$ cat src/rtl/bike_pkg.sv
// bike_pkg: shared defaults for the bike computer odometer slice.
//   CIRC_W_DEF      default width of the circumference input (cm per revolution)
//   UNIT_CM_DEF     default number of cm in one distance unit (100 m)
//   DIST_W_DEF      default width of the trip/total distance counters
//   LOCKOUT_CYC_DEF default reed lockout length in clock cycles
//   cm_width()      bits needed for the cm remainder, which must hold UNIT_CM-1 + 2**CIRC_W-1
//   CM_W_DEF        cm_width() applied to the defaults
package bike_pkg;

    localparam int CIRC_W_DEF      = 32'sd8;
    localparam int UNIT_CM_DEF     = 32'sd10000;
    localparam int DIST_W_DEF      = 32'sd14;
    localparam int LOCKOUT_CYC_DEF = 32'sd20;

    // The largest transient remainder is (UNIT_CM-1) + (2**circ_w - 1), so the width
    // must represent UNIT_CM + 2**circ_w - 2, i.e. clog2(UNIT_CM + 2**circ_w - 1).
    function automatic int cm_width(input int unit_cm, input int circ_w);
        return $clog2(unit_cm + (32'sd1 << circ_w) - 32'sd1);
    endfunction

    localparam int CM_W_DEF = cm_width(UNIT_CM_DEF, CIRC_W_DEF);

endpackage

$ cat src/rtl/odometer_counter_reed.sv
// reed_conditioner: turns the raw, asynchronous reed contact into one clean pulse per
// accepted wheel revolution.
//   clock    in   system clock
//   reset    in   synchronous, active-high; clears synchroniser, edge history and lockout
//   reed     in   raw reed contact (asynchronous)
//   pulse_o  out  one-cycle pulse per accepted rising edge
// A rising edge is accepted only while the lockout counter is idle; acceptance reloads the
// lockout with LOCKOUT_CYC and edges seen while it counts down are dropped, not queued.
module reed_conditioner #(
    parameter int LOCKOUT_CYC = 32'sd20
) (
    input  logic clock,
    input  logic reset,
    input  logic reed,
    output logic pulse_o
);

    localparam int LK_W = ($clog2(LOCKOUT_CYC + 32'sd1) < 32'sd1) ? 32'sd1
                                                                  : $clog2(LOCKOUT_CYC + 32'sd1);
    localparam logic [LK_W-1:0] LK_LOAD = LK_W'(LOCKOUT_CYC);
    localparam logic [LK_W-1:0] LK_ZERO = {LK_W{1'b0}};
    localparam logic [LK_W-1:0] LK_ONE  = LK_W'(1'b1);

    logic            sync1_r;
    logic            sync2_r;
    logic            prev_r;
    logic [LK_W-1:0] lockout_r;
    logic            edge_s;
    logic            accept_s;

    // Two-flop synchroniser followed by one flop of history for edge detection.
    always_ff @(posedge clock) begin
        if (reset) begin
            sync1_r <= 1'b0;
            sync2_r <= 1'b0;
            prev_r  <= 1'b0;
        end else begin
            sync1_r <= reed;
            sync2_r <= sync1_r;
            prev_r  <= sync2_r;
        end
    end

    // Rising edge on the synchronised contact, gated by an idle lockout.
    always_comb begin
        edge_s   = sync2_r & ~prev_r;
        accept_s = edge_s & (lockout_r == LK_ZERO);
    end

    // Lockout: reload on acceptance, otherwise count down to zero and rest there.
    always_ff @(posedge clock) begin
        if (reset) begin
            lockout_r <= LK_ZERO;
        end else if (accept_s) begin
            lockout_r <= LK_LOAD;
        end else if (lockout_r != LK_ZERO) begin
            lockout_r <= lockout_r - LK_ONE;
        end else begin
            lockout_r <= lockout_r;
        end
    end

    assign pulse_o = accept_s;

endmodule

$ cat src/rtl/odometer_counter.sv
// odometer_counter: wheel-revolution odometer. Adds the wheel circumference to a cm
// remainder on every accepted reed pulse and converts whole units into trip/total counts.
//   clock       in   system clock
//   reset       in   synchronous, active-high; clears every output and the conditioner
//   reed        in   raw reed contact (asynchronous)
//   circ        in   wheel circumference in cm, sampled on the accumulate edge
//   enable      in   0 = accepted pulses are discarded (lockout still runs)
//   trip_clear  in   one-cycle request to clear trip and trip_ovf (wins over an increment)
//   trip        out  clearable distance in units
//   total       out  non-clearable distance in units
//   centimeters out  remainder cm toward the next unit (0..UNIT_CM-1)
//   unit_tick   out  one-cycle pulse accompanying each unit increment
//   trip_ovf    out  sticky trip overflow
//   total_ovf   out  sticky total overflow, cleared by reset only
// Because UNIT_CM >= 2**CIRC_W, one pulse can complete at most one unit, so a single
// subtraction keeps the remainder exact.
module odometer_counter
    import bike_pkg::*;
#(
    parameter int CIRC_W      = CIRC_W_DEF,
    parameter int UNIT_CM     = UNIT_CM_DEF,
    parameter int DIST_W      = DIST_W_DEF,
    parameter int CM_W        = CM_W_DEF,
    parameter int LOCKOUT_CYC = LOCKOUT_CYC_DEF,
    parameter int SATURATE    = 32'sd1
) (
    input  logic              clock,
    input  logic              reset,
    input  logic              reed,
    input  logic [CIRC_W-1:0] circ,
    input  logic              enable,
    input  logic              trip_clear,
    output logic [DIST_W-1:0] trip,
    output logic [DIST_W-1:0] total,
    output logic [CM_W-1:0]   centimeters,
    output logic              unit_tick,
    output logic              trip_ovf,
    output logic              total_ovf
);

    // Parameter sanity: a pulse must never complete more than one unit, and the remainder
    // must be wide enough for the pre-subtraction sum.
    if (UNIT_CM < (32'sd1 << CIRC_W)) begin : g_bad_unit_cm
        $error("odometer_counter: UNIT_CM must be >= 2**CIRC_W");
    end
    if (CM_W < cm_width(UNIT_CM, CIRC_W)) begin : g_bad_cm_w
        $error("odometer_counter: CM_W too narrow for UNIT_CM-1 + 2**CIRC_W-1");
    end

    localparam logic [CM_W:0]     UNIT_S    = (CM_W+1)'(UNIT_CM);
    localparam logic [DIST_W-1:0] DIST_ONES = {DIST_W{1'b1}};
    localparam logic [DIST_W-1:0] DIST_ZERO = {DIST_W{1'b0}};
    localparam logic [DIST_W-1:0] DIST_ONE  = DIST_W'(1'b1);

    // Next value of a distance counter on increment, with the overflow flag in the MSB.
    function automatic logic [DIST_W:0] bump(input logic [DIST_W-1:0] cnt);
        if (cnt == DIST_ONES) begin
            return {1'b1, (SATURATE != 32'sd0) ? DIST_ONES : DIST_ZERO};
        end else begin
            return {1'b0, cnt + DIST_ONE};
        end
    endfunction

    logic              pulse_s;
    logic              acc_s;
    logic              unit_s;
    logic [CM_W:0]     sum_s;
    logic [CM_W-1:0]   cm_next_s;
    logic [DIST_W:0]   trip_bump_s;
    logic [DIST_W:0]   total_bump_s;

    reed_conditioner #(
        .LOCKOUT_CYC (LOCKOUT_CYC)
    ) u_reed (
        .clock   (clock),
        .reset   (reset),
        .reed    (reed),
        .pulse_o (pulse_s)
    );

    // Accumulate circumference and decide whether a whole unit was completed.
    always_comb begin
        sum_s  = (CM_W+1)'(centimeters) + (CM_W+1)'(circ);
        acc_s  = pulse_s & enable;
        unit_s = acc_s & (sum_s >= UNIT_S);
        if (!acc_s) begin
            cm_next_s = centimeters;
        end else if (unit_s) begin
            cm_next_s = CM_W'(sum_s - UNIT_S);
        end else begin
            cm_next_s = CM_W'(sum_s);
        end
        trip_bump_s  = bump(trip);
        total_bump_s = bump(total);
    end

    // Remainder register and unit tick.
    always_ff @(posedge clock) begin
        if (reset) begin
            centimeters <= {CM_W{1'b0}};
            unit_tick   <= 1'b0;
        end else begin
            centimeters <= cm_next_s;
            unit_tick   <= unit_s;
        end
    end

    // Total counter: only reset clears it or its overflow flag.
    always_ff @(posedge clock) begin
        if (reset) begin
            total     <= DIST_ZERO;
            total_ovf <= 1'b0;
        end else if (unit_s) begin
            total     <= total_bump_s[DIST_W-1:0];
            total_ovf <= total_ovf | total_bump_s[DIST_W];
        end else begin
            total     <= total;
            total_ovf <= total_ovf;
        end
    end

    // Trip counter: a clear request beats a coincident increment.
    always_ff @(posedge clock) begin
        if (reset) begin
            trip     <= DIST_ZERO;
            trip_ovf <= 1'b0;
        end else if (trip_clear) begin
            trip     <= DIST_ZERO;
            trip_ovf <= 1'b0;
        end else if (unit_s) begin
            trip     <= trip_bump_s[DIST_W-1:0];
            trip_ovf <= trip_ovf | trip_bump_s[DIST_W];
        end else begin
            trip     <= trip;
            trip_ovf <= trip_ovf;
        end
    end

endmodule

$ cat config.mk
export PLATFORM = asap7
export DESIGN_NAME = odometer_counter
export DESIGN_NICKNAME = d
export VERILOG_FILES = /design/src/rtl/bike_pkg.sv /design/src/rtl/odometer_counter_reed.sv /design/src/rtl/odometer_counter.sv
export SDC_FILE = /design/constraint.sdc
export NUM_CORES = 1
export LEC_CHECK = 0
export ABC_AREA = 1
export BUFFER_PORTS_ARGS = -buffer_cell BUFx2_ASAP7_75t_R
export CAP_MARGIN = 20
export CORE_MARGIN = 1
export CORE_UTILIZATION = 59
export CORNER = TC
export DETAILED_ROUTE_END_ITERATION = 8
export PLACE_DENSITY = 0.86
export REMOVE_ABC_BUFFERS = 1
export SYNTH_ARGS = -nofsm -noshare
export SYNTH_HDL_FRONTEND = slang
export SYNTH_SLANG_ARGS = --single-unit
$ cat constraint.sdc
# times in ps, capacitances in fF
create_clock -name clock -period 490 [get_ports clock]
set_input_delay 49 -clock clock [delete_from_list [all_inputs] [get_ports clock]]
set_output_delay 49 -clock clock [all_outputs]
set_load 2 [all_outputs]
==> impl_results.md, run 1 <==
* Outcome: complete, no violations
* Area growth syn-to-layout at 9.872%
* # rows at 36
* Relative slew slack at 71.01%
* Initial DRC count at around 140
* Top-area cell type share of the netlist area at 26.16%
* Slew @ Worst Pin at 92.76 ps
* M3 WL post-DR at 506 µm
* Maximum clock path buffer count at 2
* Layout cell share with drive strength beyond 1 at approximately 26%
* Worst Setup End Kind: register
* Pins Over Slew Limit at 0
* RR Startpoint: centimeters[0]$_SDFFE_PP0P_
* Worst-Skew Late Latency at 59 ps
* ANT cells at 0
* Endpoints failing setup at 0
* CTS Buf Count at 5
* First-pass GRT wire length at 1735 µm
* Largest net degree at the start of global routing at 39
* Die ar. at 144.1 µm²
* Worst stage delay on the critical path at 62 ps
* Synth top area cells: DFFHQNx1, AOI21x1, NAND2x1
* Overflow after GRT at 0
* Tcrit/Tclk final at 94.38%
* Cell Chain, Critical Path: INVx2 -> NAND2x1 -> INVx1 -> FAx1 -> INVx1 -> NAND2x1 -> AOI21x1 -> XOR2x2 -> AOI21x1 -> NAND2x1 -> NAND3x1 -> NOR2x1 -> OAI21x1 -> BUFx6f -> OR3x1 -> AOI21x1
* Async S/R FF share, synth at 0%
* Peak supply drop at approximately 0.0022 V
* Max Clock Freq at 2162 MHz
* Wl on M2 at 399 µm
* Clock sink count at 53
* NumNets Final at 573
* Clock transition at path regs at 48 ps
* Multi-input logic area at 38.00 µm²
* MaxCap Viol Count at 0
* Number of vias per cell at about 6.6
* Distinct cells, synth at 31
* Crit-path leading delay family: simple AND/OR/NAND/NOR gates
* M2 GRT Util at roughly a fifth
* Crit Path Max Fanout at 38
* Pre-CTS WS at 32.75 ps
* GRT busiest layer: M2
* HPWL after DPL at around 800 µm
* DRC viols at 0
* Worst Min Path Start: reset
* Post_cts resized at 0
* Clock Tree Root: BUFx2
* Buf/Inv on CP at 4
* Largest area contributor in the netlist: DFFHQNx1
* Final Critical Period at 462.5 ps
* Synth Flop Type: DFFHQNx1
* CTS tree: built
* H-tree depth at 2
* Starting density of the core at 61.17%
* Hold depth at 2
* M3 global-route usage at 17.88%
* Routed Antenna Nets at 0
* Gpl congestion at 0.5258
* Flop2flop setup slack at 28 ps
* Worst min path class: in2reg
* M4 Track Usage GR at 2.036%
* Drt first pass iters at 4
* Pwr Density at roughly 4600 nW/µm²
* Cells on worst reg2reg path at 16
* CP max stage cell: DFFHQNx1
* Top Ports at 58
* DR vias at 4,171
* WP data arrival at between 500 and 600 ps
* Register bit total from synthesis at between 50 and 60
* DRT Wirelength at 1004 µm
* Final hold viol count at 0
* Mean Syn Cell Area at 0.1161 µm²
* Port Buf Inserts at 57
* Synth warn at 1
* Die width at 12.01 µm
* Core footprint at 96.58 µm²
* RSZ-0062 raised after global routing: no
* Required @ worst endpoint at 533 ps
* Path type of the worst setup path: reg2reg
* Worst Slack Setup Final at 27.51 ps
* Synth Cell Area at 59.08 µm²
* Skew final at 7.015 ps
* Fill count at ~530
* Post-Syn Instances at roughly 500
* WHS Endpoint: total[12]$_SDFFE_PP0P_
* Sequential area share after synthesis at between 20% and 30%
* Drt wl/cell at between 1.5 and 2 µm
* Crit path launch type: register
* GR Util All Layers at around 8.6%
* Worst r2r dst: total_ovf$_SDFFE_PP0P_
* Util after Layout at 67.21%
* FF+latch area at 15.45 µm²
* Static leakage at just over 0.06 µW
* M4 WL post-DR at 75 µm
* Y dimension of the die at 12.01 µm
* Vias in the first global route at 3,991
## routing by layer
metal  vias to the layer above  share of wire (%)
M7                           -                  0
M6                           0                  0
M5                           0                2.2
M4                          37                7.5
M3                         180                 50
M2                        2250                 40
M1                        1704                  -
## layout by cell type (no fill, tap or decap), drive strengths merged, types with 9 or more instances in the layout
| cell type | n |
|---|---|
| AND2 | 9 |
| AND3 | 11 |
| AO21 | 40 |
| AOI21 | 64 |
| BUF | 70 |
| DFFHQN | 53 |
| INV | 82 |
| NAND2 | 76 |
| NOR2 | 53 |
| OAI21 | 25 |
| XNOR2 | 10 |
| XOR2 | 31 |
## logic make-up (layout without fill, tap and decap cells)
group	count (synthesis)	count (layout)	share of synthesized area [%]
compound gates	140	140	25.64
xor+xnor	41	41	11.13
simple gates	172	172	27.20
flops	53	53	26.16
fa+ha+maj	1	1	0.3455
buf+inv	102	152	9.526
## worst max-delay path by stage
stage	from	end	slack, ps	cells after the start
2_1_floorplan	centimeters[0]$_SDFFE_PP0P_	centimeters[13]$_SDFFE_PP0P_	-101	14
3_3_place_gp	circ[0]	total[12]$_SDFFE_PP0P_	42	16
3_5_place_dp	circ[0]	total_ovf$_SDFFE_PP0P_	33	16
4_1_cts	centimeters[0]$_SDFFE_PP0P_	centimeters[12]$_SDFFE_PP0P_	31	16
5_1_grt	centimeters[0]$_SDFFE_PP0P_	total_ovf$_SDFFE_PP0P_	9	16
6_report	centimeters[0]$_SDFFE_PP0P_	total_ovf$_SDFFE_PP0P_	28	16
## cell type report
type / count / share of cell area (%)
Timing Repair Buffer: 63 / 7.278
Inverter: 82 / 5.728
Sequential cell: 53 / 23.81
Clock buffer: 7 / 1.415
Multi-Input combinational cell: 354 / 58.54
Tap cell: 72 / 3.234
## flip-flops by register name (all words and copies together), names as in the netlist
name and count:
u_reed.sync2_r 1, u_reed.lockout_r 5, total 14, u_reed.sync1_r 1, centimeters 14, total_ovf 1
unit_tick 1, u_reed.prev_r 1, trip 14, trip_ovf 1
## per-stage QoR
step	TNS, ps	instances	hold slack (ps)	total power [µW]	cell area [µm²]
4_1_cts	0	630	0.1556	301.0	64.84
3_5_place_dp	0	623	49.89	232.2	63.92
5_1_grt	0	631	14.05	308.5	64.91
2_1_floorplan	-3043	489	43.71	219.2	57.17
3_3_place_gp	0	623	49.47	231.1	63.92
6_report	0	631	18.06	300.5	64.91
## power by group
group | total [µW] | leakage [µW] | internal [µW] | switching, µW
combinational | 78.9 | 0.0481 | 36.2 | 42.7
clock | 73.8 | 0.00119 | 34.4 | 39.5
sequential | 148 | 0.0116 | 140 | 8.07
total | 300 | 0.0609 | 210 | 90.2
## timing repair
item	in CTS	in global routing
hold buffers	0	1
setup buffers	0	0
endpoints found under the hold margin	0	1
## synth_stat cells, types with 7 or more instances
cell       n
XOR2x2    31
AND3x1    11
INVx1     74
AO21x1    40
OAI21x1   25
NOR2x1    50
NAND2x1   74
BUFx2     11
AOI21x1   64
AND2x2     9
OR3x1      8
XNOR2x2   10
DFFHQNx1  53
INVx2      7
Note: power is estimated with default switching activity, not from simulation.
==> inputs of run 2 (changes only) <==
--- a/config.mk
+++ b/config.mk
@@ -8,8 +8,10 @@
 export ABC_AREA = 1
 export BUFFER_PORTS_ARGS = -buffer_cell BUFx2_ASAP7_75t_R
 export CAP_MARGIN = 20
+export CELL_PAD_IN_SITES_DETAIL_PLACEMENT = 1
+export CELL_PAD_IN_SITES_GLOBAL_PLACEMENT = 2
 export CORE_MARGIN = 1
-export CORE_UTILIZATION = 59
+export CORE_UTILIZATION = 37
 export CORNER = TC
 export DETAILED_ROUTE_END_ITERATION = 8
 export PLACE_DENSITY = 0.86
==> run 2 against run 1 <==
Effect of this change:
- die area increased by 49%
- sequential share of layout area decreased by 0.091 points
- critical endpoint is now total[12]$_SDFFE_PP0P_
- wire length increased by 13%
- maximum frequency increased by 1.3%
==> impl_results.md, run 2 (synthesis gave the netlist of run 1 again) <==
* Skew final at 4.464 ps (-2.550 ps)
* Required @ worst endpoint at 534 ps (about the same)
* Endpoints failing setup at 0 (unchanged)
* Largest net degree at the start of global routing at 59 (+51%)
* Largest registers: centimeters (14), total (14), trip (14)
* H-tree depth at 2 (unchanged)
* Hold depth at 2 (unchanged)
* Static leakage at 0.06045 µW (-0.79%)
* Final hold viol count at 0 (unchanged)
* Layout cell share with drive strength beyond 1 at 25.49% (-0.27 points)
* Worst Setup End Kind: register
* Worst-Skew Late Latency at 60 ps (+2 ps)
* DRC viols at 0 (unchanged)
* Setup bufs post-CTS at 0 (unchanged)
* Clock sink count at 53 (unchanged)
* Initial DRC count at 45 (-67%)
* Most frequent cells in the layout: INVx1, NAND2x1, AOI21x1
* Worst min path class: in2reg
* Die ar. at 214.2 µm² (+49%)
* Fill count at 1,054 (+100%)
* Pwr Density at 4495 nW/µm² (-2.9%)
* MaxCap Viol Count at 0 (unchanged)
* NumNets Final at 570 (-0.52%)
* Gpl congestion at 0.5501 (+4.6%)
* Number of vias per cell at 6.225 (-5.8%)
* Area growth syn-to-layout at 10.29%
* Setup crit start: centimeters[0]$_SDFFE_PP0P_
* Clock Tree Root: BUFx4
* Die width at 14.64 µm (+22%)
* Y dimension of the die at 14.64 µm (+22%)
* CTS tree: built
* ANT cells at 0 (unchanged)
* Total negative slack at 0 ps (unchanged)
* HPWL after DPL at 915.6 µm (+12%)
* First-pass GRT wire length at 1879 µm (+8.3%)
* WHS Endpoint: u_reed.sync1_r$_SDFF_PP0_
* CTS Hold Bufs at 0 (unchanged)
* Vias in the first global route at 4,113 (+3.1%)
* WP data arrival at 501 ps (-4 ps)
* Max Clock Freq at 2190 MHz (+1.3%)
* Flop2flop setup slack at 33 ps (+6 ps)
* Routed Antenna Nets at 0 (unchanged)
* Util after Layout at 41.70% (-26 points)
* RSZ-0062 raised after global routing: no
* Outcome: complete, no violations
* Worst Min Path Start: reed
* Maximum clock path buffer count at 2 (unchanged)
* Drt wl/cell at 1.755 µm (+10%)
* DR vias at 4,040 (-3.1%)
* Top Ports at 58 (unchanged)
* Port Buf Inserts at 57 (unchanged)
* DRT Wirelength at 1139 µm (+13%)
* Crit path launch type: register
* Crit Path Max Fanout at 58 (+53%)
* Starting density of the core at 37.81% (-23 points)
* Core footprint at 156.3 µm² (+62%)
* Tcrit/Tclk final at 93.20% (-1.2 points)
* Cells on worst reg2reg path at 16 (unchanged)
* Final Critical Period at 456.7 ps (-5.820 ps)
* Path type of the worst setup path: reg2reg
* Clock transition at path regs at 30 ps (-18 ps)
* Drt first pass iters at 3 (-1)
* Overflow after GRT at 0 (unchanged)
* Worst Slack Setup Final at 33.33 ps (+5.820 ps)
* Worst r2r dst: total[12]$_SDFFE_PP0P_
* Pre-CTS WS at 31.24 ps (-1.506 ps)
* Pins Over Slew Limit at 0 (unchanged)
* CTS Buf Count at 5 (unchanged)
* Slew @ Worst Pin at 171.6 ps (+78.81 ps)
* Post_cts resized at 0 (unchanged)
* Peak supply drop at 0.001823 V (-17%)
* RR Startpoint: centimeters[0]$_SDFFE_PP0P_
* # rows at 46 (+28%)
* GR Util All Layers at 6.712% (-1.9 points)
* Relative slew slack at 46.38% (-25 points)
-- run 2: changes by cell type in the layout (fill, tap and decap cells not counted) --
cell	change
BUFx10	+1
BUFx2	-5
BUFx24	-1
BUFx3	-2
BUFx4	+5
BUFx6f	-1
INVx3	+1
-- run 2: metal layers --
metal | share of wire, % | wire length [µm] | GRT usage, %
M5 | 3.5 | 40 | 2.192
M2 | 44 | 501 | 15.30
M3 | 48 | 545 | 13.30
M4 | 4.6 | 52 | 1.861
M7 | 0 | 0 | 0
M6 | 0 | 0 | 0
-- run 2: how the worst max path moves through the flow --
stage,end,slack [ps],cells past startpoint
2_1_floorplan,centimeters[13]$_SDFFE_PP0P_,-101,14
3_3_place_gp,trip[13]$_SDFFE_PP0P_,37,16
6_report,total[12]$_SDFFE_PP0P_,33,16
5_1_grt,total_ovf$_SDFFE_PP0P_,10,16
3_5_place_dp,trip[13]$_SDFFE_PP0P_,31,16
4_1_cts,total[9]$_SDFFE_PP0P_,31,16
-- run 2: area by class of cell --
cell class	count	area [µm²]	share of cell area, %
clock buffer	7	0.6998	1.074
clock inverter	1	0.07290	0.1119
inverter	82	3.718	5.706
multi-input combinational	354	38.00	58.31
sequential	53	15.45	23.72
tap	92	2.683	4.117
timing repair buffer	60	4.534	6.959
-- run 2: power breakdown --
| group | switching [µW] | internal (µW) |
|---|---|---|
| registers | 7.92 | 140 |
| logic | 42.8 | 35.9 |
| clock network | 41.0 | 25.2 |
| total | 91.7 | 201 |
-- run 2: critical path: stages (launching register included) --
cell and delay, ps:
DFFHQNx1 58, INVx2 14, NAND2x1 20, INVx1 16
FAx1 28, INVx1 16, NAND2x1 19, AOI21x1 23
XOR2x2 46, AOI21x1 16, NAND2x1 35, NAND3x1 18
NOR2x1 19, OAI21x1 13, BUFx10 42, OR3x1 40
AOI21x1 13
-- run 2: stage by stage --
step                      cell area [µm²]  hold slack [ps]  cells  power [µW]
after floorplan                     57.17            43.71    489       219.2
after global placement              64.39            49.61    641       232.0
after detailed placement            64.39            49.98    641       232.6
after CTS                           65.16            3.815    649       295.2
after global routing                65.16           0.7416    649       303.2
final                               65.16            5.891    649       292.9
==> inputs of run 3 (changes only) <==
--- a/config.mk
+++ b/config.mk
@@ -14,8 +14,9 @@
 export CORE_UTILIZATION = 37
 export CORNER = TC
 export DETAILED_ROUTE_END_ITERATION = 8
-export PLACE_DENSITY = 0.86
+export PLACE_DENSITY_LB_ADDON = 0.1
 export REMOVE_ABC_BUFFERS = 1
+export SKIP_LAST_GASP = 1
 export SYNTH_ARGS = -nofsm -noshare
 export SYNTH_HDL_FRONTEND = slang
 export SYNTH_SLANG_ARGS = --single-unit
==> run 3 against run 2 <==
Effect of this change:
- count of clock-buffer cells in the layout decreased by 2
- clock skew decreased by 0.052 ps
- largest cell class unchanged
- critical endpoint unchanged
- global-route usage increased by 0.18 points
- hold slack improved by 2.7 ps
- cell count increased by 0.77%
- sequential power about the same
- largest power group unchanged
- sequential share of layout area decreased by 0.17 points
- power increased by 1.4%
- combinational power about the same
- wire length increased by 1.7%
==> impl_results.md, run 3 (synthesis gave the netlist of run 1 again) <==
* DRC viols at 0 (unchanged)
* GR Util All Layers at 6.887% (+0.18 points)
* Drt first pass iters at 3 (unchanged)
* Most frequent cells in the layout: INVx1, NAND2x1, AOI21x1
* Die ar. at 214.2 µm² (unchanged)
* Die width at 14.64 µm (unchanged)
* Hold depth at 2 (unchanged)
* Initial DRC count at 27 (-40%)
* # rows at 46 (unchanged)
* Core footprint at 156.3 µm² (unchanged)
* Worst-Skew Late Latency at 62 ps (+2 ps)
* Top Ports at 58 (unchanged)
* Max Clock Freq at 2197 MHz (+0.32%)
* Cells on worst reg2reg path at 16 (unchanged)
* DR vias at 4,029 (-0.27%)
* Area growth syn-to-layout at 11.11%
* Fill count at 1,045 (-0.85%)
* Pwr Density at 4524 nW/µm² (+0.63%)
* Multi-input logic area at 38.00 µm² (unchanged)
* Drt wl/cell at 1.771 µm (+0.89%)
* Starting density of the core at 37.81% (unchanged)
* Peak supply drop at 0.001249 V (-31%)
* ANT cells at 0 (unchanged)
* Pre-CTS WS at 33.56 ps (+2.318 ps)
* Overflow after GRT at 0 (unchanged)
* Flop2flop setup slack at 35 ps (about the same)
* MaxCap Viol Count at 0 (unchanged)
* Crit Path Max Fanout at 31 (-47%)
* Layout cell share with drive strength beyond 1 at 26.16% (+0.66 points)
* RSZ-0062 raised after global routing: no
* CTS Buf Count at 5 (unchanged)
* Worst Setup End Kind: register
* Slew @ Worst Pin at 95.68 ps (-75.90 ps)
* NumNets Final at 575 (+0.88%)
* Vias in the first global route at 4,052 (-1.5%)
* Required @ worst endpoint at 537 ps (+3 ps)
* Worst Slack Setup Final at 34.81 ps (+1.479 ps)
* Y dimension of the die at 14.64 µm (unchanged)
* Path type of the worst setup path: reg2reg
* Routed Antenna Nets at 0 (unchanged)
* Gpl congestion at 0.5543 (+0.76%)
* Worst min path class: in2reg
* Final Critical Period at 455.2 ps (-1.479 ps)
* Tcrit/Tclk final at 92.90% (-0.30 points)
* Number of vias per cell at 6.161 (-1.0%)
* DRT Wirelength at 1158 µm (+1.7%)
* Relative slew slack at 70.10% (+24 points)
* Clock sink count at 53 (unchanged)
* Pins Over Slew Limit at 0 (unchanged)
* Clock Tree Root: BUFx4
* CTS tree: built
* Clock transition at path regs at 33 ps (+3 ps)
* HPWL after DPL at 930.1 µm (+1.6%)
* Skew final at 4.413 ps (-0.05162 ps)
* Maximum clock path buffer count at 2 (unchanged)
* Endpoints failing setup at 0 (unchanged)
* Outcome: complete, no violations
* Largest registers: centimeters (14), total (14), trip (14)
* Post-Layout Inst Area at 65.64 µm² (+0.74%)
* Largest net degree at the start of global routing at 32 (-46%)
* Static leakage at 0.06136 µW (+1.5%)
* FF+latch area at 15.45 µm² (unchanged)
* Pwr Total at 296.9 µW (+1.4%)
* Total negative slack at 0 ps (unchanged)
* Port Buf Inserts at 57 (unchanged)
* H-tree depth at 2 (unchanged)
* WP data arrival at 502 ps (about the same)
* Final hold viol count at 0 (unchanged)
* First-pass GRT wire length at 1920 µm (+2.2%)
* Crit path launch type: register
* Post-Layout Cell Count at 654 (+0.77%)
* Placed standard-cell area at 64.74 µm² (+0.54%)
* Inst Count DP at 645 (+0.62%)
run 3: repair_timing:
item / 4_1_cts / 5_1_grt
setup endpoints to repair: 0 / 0
hold buffers: 1 / 0
setup buffers: 0 / 0
hold endpoints to repair: 1 / 0
resized for setup: 0 / 0
run 3: stage by stage:
| step | util, % | hold WS (ps) |
|---|---|---|
| floorplan | - | 43.71 |
| global placement | 41.43 | 49.80 |
| detailed placement | 41.43 | 50.03 |
| CTS | 42.00 | 8.386 |
| global route | 42.00 | 6.907 |
| finish | 42.00 | 8.635 |
run 3: final timing paths:
kind                                                   from                   endpoint
worst max-delay path            centimeters[0]$_SDFFE_PP0P_     total[12]$_SDFFE_PP0P_
worst min register to register    u_reed.sync1_r$_SDFF_PP0_  u_reed.sync2_r$_SDFF_PP0_
worst min-delay path                                  reset     total_ovf$_SDFFE_PP0P_
worst max register to register  centimeters[0]$_SDFFE_PP0P_     total[12]$_SDFFE_PP0P_
run 3: cell type report:
class / instances / share of cell area [%]
Clock buffer: 5 / 0.7774
Tap cell: 92 / 4.087
Sequential cell: 53 / 23.55
Inverter: 82 / 5.664
Timing Repair Buffer: 65 / 7.552
Clock inverter: 3 / 0.4887
Multi-Input combinational cell: 354 / 57.89
run 3: critical path, stage by stage (launching register included):
cell      delay, ps
DFFHQNx1         59
INVx2            15
NAND2x1          19
INVx1            15
FAx1             28
INVx1            16
NAND2x1          20
AOI21x1          22
XOR2x2           45
AOI21x1          15
NAND2x1          35
NAND3x1          18
NOR2x1           19
OAI21x1          18
BUFx6f           37
OR3x1            39
AOI21x1          13
run 3: report_power, final:
| part | internal [µW] | total (µW) | switching [µW] |
|---|---|---|---|
| clock | 22.9 | 70.1 | 47.2 |
| combinational | 36.4 | 79.0 | 42.6 |
| sequential | 140 | 148 | 7.95 |
run 3: layer usage:
layer  GRT usage, %  up-vias  routed length [µm]
M1                -     1709                   -
M4            1.936       36                  54
M5            1.649        0                  30
M7                0        -                   0
M2            16.05     2181                 519
M3            13.76      103                 554
M6                0        0                   0
